## src/rtl/serial_add_arbiter.sv

```systemverilog
// Two-requester round-robin front end for a single bit-serial full adder.
// One WIDTH-bit add per grant, LSB first, WIDTH cycles in RUN, one DONE cycle.
module serial_add_arbiter #(
  parameter int WIDTH = 8
) (
  input  logic             clk,
  input  logic             rst,
  input  logic             req0,
  input  logic [WIDTH-1:0] a0,
  input  logic [WIDTH-1:0] b0,
  input  logic             req1,
  input  logic [WIDTH-1:0] a1,
  input  logic [WIDTH-1:0] b1,
  output logic             gnt,
  output logic             busy,
  output logic             done,
  output logic             done_id,
  output logic [WIDTH-1:0] sum,
  output logic             cout
);
  localparam int CW = (WIDTH > 1) ? $clog2(WIDTH) : 1;
  localparam logic [CW-1:0] LAST_BIT = CW'(WIDTH - 1);

  typedef enum logic [1:0] {S_IDLE, S_RUN, S_DONE} state_t;

  state_t           state_q, state_d;
  logic             gnt_q, gnt_d;
  logic             last_q, last_d;
  logic [WIDTH-1:0] opa_q, opa_d, opb_q, opb_d;
  logic [WIDTH-1:0] sr_q, sr_d;
  logic [WIDTH-1:0] sum_q, sum_d;
  logic             cout_q, cout_d;
  logic             carry_q, carry_d;
  logic [CW-1:0]    cnt_q, cnt_d;

  logic fa_s, fa_c, pick;

  // The one shared full-adder cell.
  assign fa_s = opa_q[0] ^ opb_q[0] ^ carry_q;
  assign fa_c = (opa_q[0] & opb_q[0]) | (carry_q & (opa_q[0] ^ opb_q[0]));

  // On a tie the requester not served last wins; otherwise the lone requester.
  assign pick = (req0 && req1) ? ~last_q : req1;

  always_comb begin
    state_d = state_q;
    gnt_d   = gnt_q;
    last_d  = last_q;
    opa_d   = opa_q;
    opb_d   = opb_q;
    sr_d    = sr_q;
    sum_d   = sum_q;
    cout_d  = cout_q;
    carry_d = carry_q;
    cnt_d   = cnt_q;
    case (state_q)
      S_IDLE: begin
        if (req0 || req1) begin
          gnt_d   = pick;
          last_d  = pick;
          opa_d   = pick ? a1 : a0;
          opb_d   = pick ? b1 : b0;
          carry_d = 1'b0;
          cnt_d   = '0;
          state_d = S_RUN;
        end
      end
      S_RUN: begin
        opa_d   = opa_q >> 1;
        opb_d   = opb_q >> 1;
        sr_d    = (sr_q >> 1) | (WIDTH'(fa_s) << (WIDTH - 1));
        carry_d = fa_c;
        cnt_d   = cnt_q + CW'(1);
        if (cnt_q == LAST_BIT) begin
          // Publish the result only on the edge into DONE so sum/cout hold between ops.
          sum_d   = sr_d;
          cout_d  = fa_c;
          state_d = S_DONE;
        end
      end
      S_DONE:  state_d = S_IDLE;
      default: state_d = S_IDLE;
    endcase
  end

  always_ff @(posedge clk) begin
    if (rst) begin
      state_q <= S_IDLE;
      gnt_q   <= 1'b0;
      last_q  <= 1'b1;
      opa_q   <= '0;
      opb_q   <= '0;
      sr_q    <= '0;
      sum_q   <= '0;
      cout_q  <= 1'b0;
      carry_q <= 1'b0;
      cnt_q   <= '0;
    end else begin
      state_q <= state_d;
      gnt_q   <= gnt_d;
      last_q  <= last_d;
      opa_q   <= opa_d;
      opb_q   <= opb_d;
      sr_q    <= sr_d;
      sum_q   <= sum_d;
      cout_q  <= cout_d;
      carry_q <= carry_d;
      cnt_q   <= cnt_d;
    end
  end

  assign gnt     = gnt_q;
  assign busy    = (state_q != S_IDLE);
  assign done    = (state_q == S_DONE);
  assign done_id = gnt_q;
  assign sum     = sum_q;
  assign cout    = cout_q;
endmodule

```

## config.mk

```make
export PLATFORM = asap7
export DESIGN_NAME = serial_add_arbiter
export DESIGN_NICKNAME = d
export VERILOG_FILES = /design/src/rtl/serial_add_arbiter.sv
export SDC_FILE = /design/constraint.sdc
export NUM_CORES = 1
export LEC_CHECK = 0
export BUFFER_PORTS_ARGS = -buffer_cell BUFx2_ASAP7_75t_R
export CORE_MARGIN = 1.5
export CORE_UTILIZATION = 50
export CORNER = BC
export DETAILED_ROUTE_END_ITERATION = 8
export PLACE_DENSITY = 0.84
export SETUP_SLACK_MARGIN = 50.0
export SYNTH_ARGS = -nofsm -noshare
export SYNTH_HDL_FRONTEND = slang
export SYNTH_SLANG_ARGS = --single-unit
```

## constraint.sdc

```tcl
# times in ps, capacitances in fF
create_clock -name clk -period 150 [get_ports clk]
set_clock_uncertainty 20 [all_clocks]
set_input_delay 30 -clock clk [delete_from_list [all_inputs] [get_ports clk]]
set_output_delay 30 -clock clk [all_outputs]
set_load 1 [all_outputs]
```

==> flow_summary.yaml, run 1 <==
worst_hold_path:
  number_of_cells_on_the_worst_hold_path: 3
  worstHoldPathType: "in2reg"
  min_delay_worst_endpoint: "opb_q[0]"
  timing.hold.worst.start: "rst"
global_routing:
  grt.overflow.total: 0
  groute.usage.overall: 0.07592
  grt_start_max_net_pins: 22
  global_route_wire_length_before_repair_um: 1112
  first_global_vias: 2438
drt:
  drtPass1Iterations: 4
  remaining_drc_errors: 0
  vias_per_cell: 6.460
  first_iter_violations: 62
  vias: 2474
  route.antenna.remaining_nets: 0
  routed_wire_length_per_instance_um: 1.757
  wl_um: 673
floorplanning:
  core_area_sq_um: 57.97
  floorplan.initialDensity: 0.5116
  die_width_um: 10.70
  die_y_um: 10.70
  io_pins: 49
  fp.dieArea_sq_um: 114.5
  rows: 28
power_and_ir_drop:
  power.density_cell_area_mw_per_mm2: 20660
  power.total_mw: 0.8682
  vdd_drop_max_mv: 5.140
  p_leak_nw: 28.94
synth:
  area_fraction_in_compound_gates_after_synthesis: 0.3717
  yosys.area_share.xor_xnor: 0
  synth_simple_gate_area_frac: 0.1219
  yosysUniqueCellTypes: 28
  synth-seq-area-share: 0.3933
  yosys_warnings: 1
  synth_top_area_share: 0.3933
  post_syn_nets: 248
  synth_comb_area_leader: "compound AO/OA/AOI/OAI gates"
  gate_count_of_the_mapped_netlist: 211
  ys_seq_elements: 40
  synth_area_leaders: "DFFHQNx1, OA211x2, OAI22x1"
  post_synth.cell_area_avg_sq_um: 0.1405
  synth.largest_area_cell: "DFFHQNx1"
  post_synth_instance_area_sq_um: 29.66
  yosys.area_share.adder: 0.006883
worst_setup_path:
  timing.rr.end: "opb_q[5]"
  timing.critical_path.fanout_max: 3
  critical_path.endpoint_type: "output pin"
  arrival_ps: 144
  worst_r2r_path_depth: 8
  reg2reg_slack_ps: -36
  reg2reg_launch_point: "state_q[0]"
  worst-endpoint-required_ps: 100
  setup.worst_path.start_class: "flip-flop"
  worst-setup-path-type: "reg2out"
layout:
  layout_overhead_on_the_synthesized_area_pct: 41.74
  ratio_of_cells_with_drive_above_1_in_the_final_layout: 0.6208
  final.fill_count: 252
  layout.nets: 363
  antenna_cells_inserted: 0
  final_area_sq_um: 42.03
timing:
  fin_crit_ps: 194.1
  worst-slew-pin-transition_ps: 55.78
  final-max-slew-violation-count: 0
  final_min_period_over_clock_period: 1.294
  timing.slew.headroom: 0.8257
  finalSetupViolCount: 50
  fin_ws_ps: -44.07
  rsz0062_at_grt: "true"
  maximum_clock_rate_ghz: 5.153
  timing_hold_violations_final: 0
status:
  outcome: "complete, but fails checks"
  violations_in_the_final_reports: "negative setup slack"
clocking:
  inserted_clock_buffers: 5
  cts.root.buffer_cell: "BUFx2"
  clk_pin_slew_ps: 28
  maximum_root_to_sink_buffer_count: 2
  worst_skew_pair.late_latency_ps: 41
  cts_sinks: 40
  htree_levels: 2
  tritoncts: "done"
placement:
  placedInstanceArea_sq_um: 35.18
  globalplace.congestion: 0.5232
  dp_hpwl_um: 405.2
  portBuffers: 48
job:
  maxCapViolations: 0
==> state kept, by name, indices dropped and copies added (netlist names) <==
register and count:
sr_q 7, carry_q 1, cnt_q 3, state_q 2
done_id 1, last_q 1, opb_q 8, sum 8
opa_q 8, cout 1
==> worst max-delay path, stage by stage (launching register included) <==
cell	delay, ps
DFFHQNx1	42
BUFx3	17
AND2x4	15
BUFx6f	13
INVx4	5
BUFx6f	11
==> cell type report <==
class / count / area, sq um / share of cell area
repair buffers: 123 / 11.21 / 0.2667
multi-input cells: 130 / 15.64 / 0.3722
flip-flops and latches: 40 / 11.68 / 0.2778
well taps: 56 / 1.633 / 0.03885
clock buffers: 6 / 0.4374 / 0.01041
clock inverters: 2 / 0.1458 / 0.003469
inverters: 26 / 1.283 / 0.03052
==> cells by family after synthesis <==
group                    after synthesis
adder cells (fa/ha/maj)                1
AND/OR/NAND/NOR                       38
AO/OA/AOI/OAI                         88
buffers and inverters                 44
flip-flops                            40
==> timing repair <==
| item | in CTS | in global routing |
|---|---|---|
| setup buffers | 9 | 5 |
| resized for setup | 46 | 12 |
| setup endpoints to repair | 53 | 53 |
| endpoints found under the hold margin | 18 | 0 |
| hold buffers | 34 | 0 |
| cloned | 8 | 0 |
| pin swaps | 23 | 16 |
==> through the flow <==
step / utilization / setup TNS (ps) / hold WS, ps / std cells / setup WS [ps]
after floorplan: - / -454.2 / 13.87 / 211 / -22.32
after global placement: 0.6069 / -533.5 / 22.63 / 319 / -19.51
after detailed placement: 0.6069 / -567.4 / 22.73 / 319 / -21.55
after CTS: 0.7088 / -791.8 / 0.2046 / 378 / -41.50
after global routing: 0.7251 / -1289 / 0.2154 / 383 / -48.43
final: 0.7251 / -1089 / 1.730 / 383 / -44.07
==> worst max path at each step <==
| stage | end | start | slack (ps) | cells past startpoint |
|---|---|---|---|---|
| after floorplan | cout | cnt_q[1] | -22 | 5 |
| after global placement | cnt_q[2] | req0 | -20 | 5 |
| after detailed placement | cnt_q[2] | req0 | -22 | 5 |
| after CTS | busy | state_q[0] | -41 | 5 |
| after global routing | busy | state_q[0] | -48 | 5 |
| final | busy | state_q[0] | -44 | 5 |
==> routing by layer <==
layer | wire, um | GRT usage | vias to the layer above | part of all wire
M1 | - | - | 982 | -
M2 | 229 | 0.1420 | 1291 | 0.34
M3 | 353 | 0.1693 | 171 | 0.52
M4 | 68 | 0.03013 | 30 | 0.10
M5 | 22 | 0.02414 | 0 | 0.033
M6 | 0 | 0 | 0 | 0
M7 | 0 | 0 | - | 0
==> report_power, final <==
group,internal [mW],switching [mW]
registers,0.427,0.0153
logic,0.122,0.101
clock network,0.0613,0.141
==> Yosys cell counts <==
library cell,instances
AND2x2,4
AND2x4,1
AND3x1,3
AND4x1,1
AO21x1,2
AO221x1,1
AOI21x1,17
BUFx12f,1
BUFx2,9
BUFx3,2
BUFx6f,6
DFFHQNx1,40
FAx1,1
INVx1,24
INVx2,1
INVx3,1
NAND2x1,19
NAND2x2,1
NOR2x1,3
NOR3x1,1
OA211x2,32
OA21x2,4
OA22x2,14
OAI21x1,3
OAI22x1,15
OR2x2,1
OR2x6,1
OR3x1,3
==> cell usage in the layout (no fill, tap or decap), drive strengths merged <==
| cell | synthesis | layout |
|---|---|---|
| DFFHQN | 40 | 40 |
| AND3 | 3 | 3 |
| NOR3 | 1 | 1 |
| OA21 | 4 | 7 |
| INV | 26 | 28 |
| BUF | 18 | 129 |
| OR3 | 3 | 3 |
| OR2 | 2 | 2 |
| OA22 | 14 | 14 |
| AOI21 | 17 | 17 |
| AO221 | 1 | 1 |
| NOR2 | 3 | 3 |
| AND2 | 5 | 5 |
| OA211 | 32 | 32 |
| AO21 | 2 | 2 |
| OAI21 | 3 | 3 |
| AND4 | 1 | 1 |
| NAND2 | 20 | 20 |
| OAI22 | 15 | 15 |
| FA | 1 | 1 |
(Power assumes the default switching activity.)
==> run 2: changes to the inputs <==
--- a/config.mk
+++ b/config.mk
@@ -6,6 +6,7 @@
 export NUM_CORES = 1
 export LEC_CHECK = 0
 export BUFFER_PORTS_ARGS = -buffer_cell BUFx2_ASAP7_75t_R
+export CORE_ASPECT_RATIO = 1.2
 export CORE_MARGIN = 1.5
 export CORE_UTILIZATION = 50
 export CORNER = BC
==> run 2 against run 1 <==
Critical path depth did not move. Hold slack improved by 0.54 ps. The flow still finishes with violations (negative setup slack). Global-route usage fell by 0.43 points. Largest power group unchanged. Via count fell by 2.6%. Cell count did not move. Register-to-register slack got worse by 7 ps. Sequential share of layout area barely moved.
==> flow_summary.yaml, run 2 (synthesized netlist as in run 1, its figures left out) <==
status:
  outcome: "complete, but fails checks"
  violations_in_the_final_reports: "negative setup slack"
layout:
  ratio_of_cells_with_drive_above_1_in_the_final_layout: 0.6285
  layout.nets: 359
  antenna_cells_inserted: 0
  final_area_sq_um: 42.08
  final.fill_count: 225
  area.sequential_sq_um: 11.68
  mostFrequentLayoutCell: "BUFx2"
  multi_input_area_sq_um: 15.95
  layout.cells.most_common_list: "BUFx2, DFFHQNx1, OA211x2, BUFx3, INVx1"
  layout_overhead_on_the_synthesized_area_pct: 41.89
timing:
  maximum_clock_rate_ghz: 5.145
  timing.slew.headroom: 0.8225
  timing_hold_violations_final: 0
  final_min_period_over_clock_period: 1.296
  finalSetupViolCount: 48
  fin_ws_ps: -44.35
  fin_crit_ps: 194.4
  worst-slew-pin-transition_ps: 56.79
  rsz0062_at_grt: "true"
  final-max-slew-violation-count: 0
worst_setup_path:
  worst-endpoint-required_ps: 100
  critical_path.endpoint_type: "output pin"
  worst-setup-path-type: "reg2out"
  timing.critical_path.fanout_max: 3
  timing.rr.end: "sum[6]"
  worst_r2r_path_depth: 7
  setup.worst_path.start_class: "flip-flop"
  reg2reg_launch_point: "state_q[1]"
  reg2reg_slack_ps: -43
  arrival_ps: 144
drt:
  remaining_drc_errors: 0
  route.antenna.remaining_nets: 0
  vias_per_cell: 6.292
  routed_wire_length_per_instance_um: 1.744
  wl_um: 668
  first_iter_violations: 49
  drtPass1Iterations: 4
  detailed_routed_wire_length_on_m4_um: 52
  vias: 2410
  routed-wl-m3_um: 376
  route.layer.m2.wl_um: 219
power_and_ir_drop:
  power.density_cell_area_mw_per_mm2: 20830
  p_leak_nw: 29.08
  vdd_drop_max_mv: 4.306
placement:
  dp_hpwl_um: 403.9
  globalplace.congestion: 0.5265
  portBuffers: 48
  detailedPlace.worstSlack_ps: -21.75
  placedInstanceArea_sq_um: 35.68
clocking:
  maximum_root_to_sink_buffer_count: 2
  htree_levels: 2
  cts.root.buffer_cell: "BUFx2"
  worst_skew_pair.late_latency_ps: 40
  cts_sinks: 40
  clk_pin_slew_ps: 29
  tritoncts: "done"
  inserted_clock_buffers: 5
floorplanning:
  core_area_sq_um: 56.42
  floorplan.initialDensity: 0.5256
  die_y_um: 11.44
  fp.dieArea_sq_um: 114.7
  rows: 30
  io_pins: 49
  die_width_um: 10.03
worst_hold_path:
  timing.hold.worst.start: "a1[3]"
  min_delay_worst_endpoint: "opa_q[3]"
  worstHoldPathType: "in2reg"
  number_of_cells_on_the_worst_hold_path: 4
global_routing:
  grt.overflow.total: 0
  global_route_wire_length_before_repair_um: 1082
  grt_start_max_net_pins: 22
  groute.usage.overall: 0.07162
  first_global_vias: 2450
job:
  maxCapViolations: 0
## run 2: final cells by class
type | instances | area share
Inverter | 26 | 0.02945
Clock inverter | 1 | 0.001733
Clock buffer | 7 | 0.01421
Sequential cell | 40 | 0.2775
Timing Repair Buffer | 120 | 0.2564
Tap cell | 60 | 0.04158
Multi-Input combinational cell | 129 | 0.3791
## run 2: routing by layer
metal,global-route usage,share of wire
M2,0.1238,0.33
M3,0.1702,0.56
M4,0.02703,0.078
M5,0.02123,0.028
M6,0,0
M7,0,0
## run 2: stage by stage
| step | hold slack, ps | util | TNS [ps] | instances | power, mW |
|---|---|---|---|---|---|
| after floorplan | 13.87 | - | -454.2 | 211 | 0.5890 |
| after global placement | 22.85 | 0.6323 | -510.0 | 326 | 0.6291 |
| after detailed placement | 22.48 | 0.6323 | -543.7 | 326 | 0.6311 |
| after CTS | 1.830 | 0.7305 | -1041 | 380 | 0.8670 |
| after global routing | 0.2801 | 0.7457 | -1437 | 383 | 0.8964 |
| final | 2.270 | 0.7457 | -1222 | 383 | 0.8765 |
## run 2: where the power goes
group / switching (mW) / internal, mW / leakage [nW]
combinational: 0.0984 / 0.116 / 22.1
clock: 0.137 / 0.0809 / 0.440
sequential: 0.0167 / 0.427 / 6.54
## run 2: how the worst max path moves through the flow
stage                    start        to  slack [ps]  depth (start not counted)
floorplan             cnt_q[1]      cout         -22                          5
global placement          req1  cnt_q[2]         -21                          5
detailed placement        req0  cnt_q[2]         -22                          5
CTS                 state_q[0]      busy         -50                          5
global route        state_q[0]      busy         -51                          5
finish              state_q[0]      busy         -44                          5
## run 2: timing repair
action	4_1_cts	5_1_grt
cloned	5	0
hold endpoints to repair	18	0
pin swaps	20	8
endpoints found under the setup margin	53	53
hold buffers	34	0
setup buffers	7	3
resized for setup	39	10
## run 2: worst max-delay path, stage by stage, from the launching register on
cell	delay (ps)
DFFHQNx1	43
BUFx3	17
AND2x4	15
BUFx6f	13
INVx3	5
BUFx3	11
==> run 3: changes to the inputs <==
--- a/config.mk
+++ b/config.mk
@@ -8,10 +8,11 @@
 export BUFFER_PORTS_ARGS = -buffer_cell BUFx2_ASAP7_75t_R
 export CORE_ASPECT_RATIO = 1.2
 export CORE_MARGIN = 1.5
-export CORE_UTILIZATION = 50
+export CORE_UTILIZATION = 51
 export CORNER = BC
+export CTS_BUF_LIST = BUFx8_ASAP7_75t_R
 export DETAILED_ROUTE_END_ITERATION = 8
-export PLACE_DENSITY = 0.84
+export PLACE_DENSITY = 0.85
 export SETUP_SLACK_MARGIN = 50.0
 export SYNTH_ARGS = -nofsm -noshare
 export SYNTH_HDL_FRONTEND = slang
==> run 3 against run 2 <==
Critical endpoint unchanged. Combinational power down 2%. Sequential cell count stayed put. Via count fell by 4.9%. Critical path type unchanged. Critical path depth is the same. Largest cell class unchanged. Design area shrank 0.73%. Sequential share of layout area up 0.20 points. Sequential power rose by 0.9%. First-iteration DRC count down 39%. Clock power grew 39%. The flow finishes with violations (negative hold slack, negative setup slack). Count of clock-buffer cells in the layout decreased by 2. Register-to-register slack improved by 9 ps.
==> flow_summary.yaml, run 3 (synthesized netlist as in run 1, its figures left out) <==
power_and_ir_drop:
  vdd_drop_max_mv: 7.233
  power.density_cell_area_mw_per_mm2: 23000
  power.total_mw: 0.9606
  p_leak_nw: 29.34
clocking:
  maximum_root_to_sink_buffer_count: 2
  cts.root.buffer_cell: "BUFx8"
  clk_pin_slew_ps: 14
  tritoncts: "done"
  inserted_clock_buffers: 5
  cts_sinks: 40
  htree_levels: 2
  worst_skew_pair.late_latency_ps: 37
status:
  outcome: "complete, but fails checks"
  violations_in_the_final_reports: "negative hold slack, negative setup slack"
floorplanning:
  die_y_um: 11.35
  io_pins: 49
  rows: 30
  floorplan.initialDensity: 0.5297
  die_width_um: 9.961
  core_area_sq_um: 55.99
  fp.dieArea_sq_um: 113.1
global_routing:
  grt.overflow.total: 0
  grt_start_max_net_pins: 22
  global_route_wire_length_before_repair_um: 1019
  grt_util_m4: 0.03219
  groute.layer.m3.usage: 0.1647
  first_global_vias: 2352
  busiest_layer: "M3"
  groute.usage.overall: 0.06969
  grt_use_m2: 0.1122
placement:
  placedCellCount: 323
  globalplace.congestion: 0.5286
  portBuffers: 48
  detailedPlace.worstSlack_ps: -23.08
  placedInstanceArea_sq_um: 35.36
  dp_hpwl_um: 396.9
timing:
  worst_hold_slack_ps: -0.09100
  rsz0062_at_grt: "true"
  timing_hold_violations_final: 1
  finalSetupViolCount: 43
  tns_ps: -968.2
  fin_crit_ps: 187.0
  maximum_clock_rate_ghz: 5.348
  final-max-slew-violation-count: 0
  fin_ws_ps: -36.97
  final_min_period_over_clock_period: 1.246
  timing.slew.headroom: 0.8681
  worst-slew-pin-transition_ps: 42.21
worst_setup_path:
  worst-endpoint-required_ps: 100
  setup.worst_path.start_class: "flip-flop"
  arrival_ps: 137
  path_common_cell: "BUFx3"
  reg2reg_slack_ps: -34
  path_cells: "BUFx3, AND2x4, BUFx6f, INVx3, BUFx3"
  worst_path_max_delay_cell: "DFFHQNx1"
  timing.critical_path.fanout_max: 3
  critical_path.endpoint_type: "output pin"
  critical_path.max_stage_delay_ps: 39
  critical-path-top-delay-family: "buffers and inverters"
  worstPathBufferInverterCount: 4
  worst-setup-path-type: "reg2out"
drt:
  route.layer.m2.wl_um: 191
  routed-wl-m3_um: 357
  vias: 2291
  first_iter_violations: 30
  vias_per_cell: 6.142
  detailed_routed_wire_length_on_m4_um: 57
  remaining_drc_errors: 0
  route.antenna.remaining_nets: 0
  routed_wire_length_per_instance_um: 1.689
  drtPass1Iterations: 3
  wl_um: 630
layout:
  final.fill_count: 261
  layout.cells.most_common_list: "BUFx2, DFFHQNx1, BUFx3, OA211x2, INVx1"
  area.sequential_sq_um: 11.68
  utilization_after_layout: 0.7461
  layout_overhead_on_the_synthesized_area_pct: 40.85
  multi_input_area_sq_um: 15.94
  mostFrequentLayoutCell: "BUFx2"
  antenna_cells_inserted: 0
  ratio_of_cells_with_drive_above_1_in_the_final_layout: 0.6198
  layoutNonFillerInstCount: 373
  layout.nets: 349
  final_area_sq_um: 41.77
worst_hold_path:
  worstHoldPathType: "in2reg"
job:
  maxCapViolations: 0
==> run 3: cell type report <==
class	instances	share of cell area
multi-input combinational	130	0.3815
sequential	40	0.2796
timing repair buffer	109	0.2415
tap	60	0.04188
inverter	26	0.03037
clock buffer	5	0.02094
clock inverter	3	0.004188
==> run 3: per-layer routing <==
layer  vias up  share of wire
M7           -              0
M2        1212           0.30
M3         105           0.57
M6           0              0
M5           0          0.037
M4          20          0.090
M1         954              -
==> run 3: worst reg2reg max path: cells and delay by family (launching register included) <==
kind / cells / stage delay (ps)
buf+inv: 4 / 56
simple gates: 3 / 44
flops: 1 / 41
compound gates: 1 / 12
==> run 3: final timing paths <==
| check | cells past startpoint | to | start |
|---|---|---|---|
| worst min register to register | 2 | opa_q[4] | opa_q[5] |
| worst max register to register | 8 | opb_q[0] | state_q[0] |
| worst max-delay path | 5 | busy | state_q[0] |
| worst min-delay path | 4 | opa_q[2] | a0[2] |
==> run 3: what timing repair did <==
item	CTS	global route
pin swaps	20	15
endpoints found under the hold margin	19	1
endpoints found under the setup margin	53	53
hold buffers	23	1
setup buffers	8	4
gates cloned	6	0
gates resized for setup	44	5
==> run 3: power by group <==
part,total [mW],internal [mW],switching [mW],leakage [nW]
sequential,0.448,0.431,0.0171,6.54
clock,0.302,0.158,0.144,0.859
combinational,0.210,0.113,0.0972,21.9
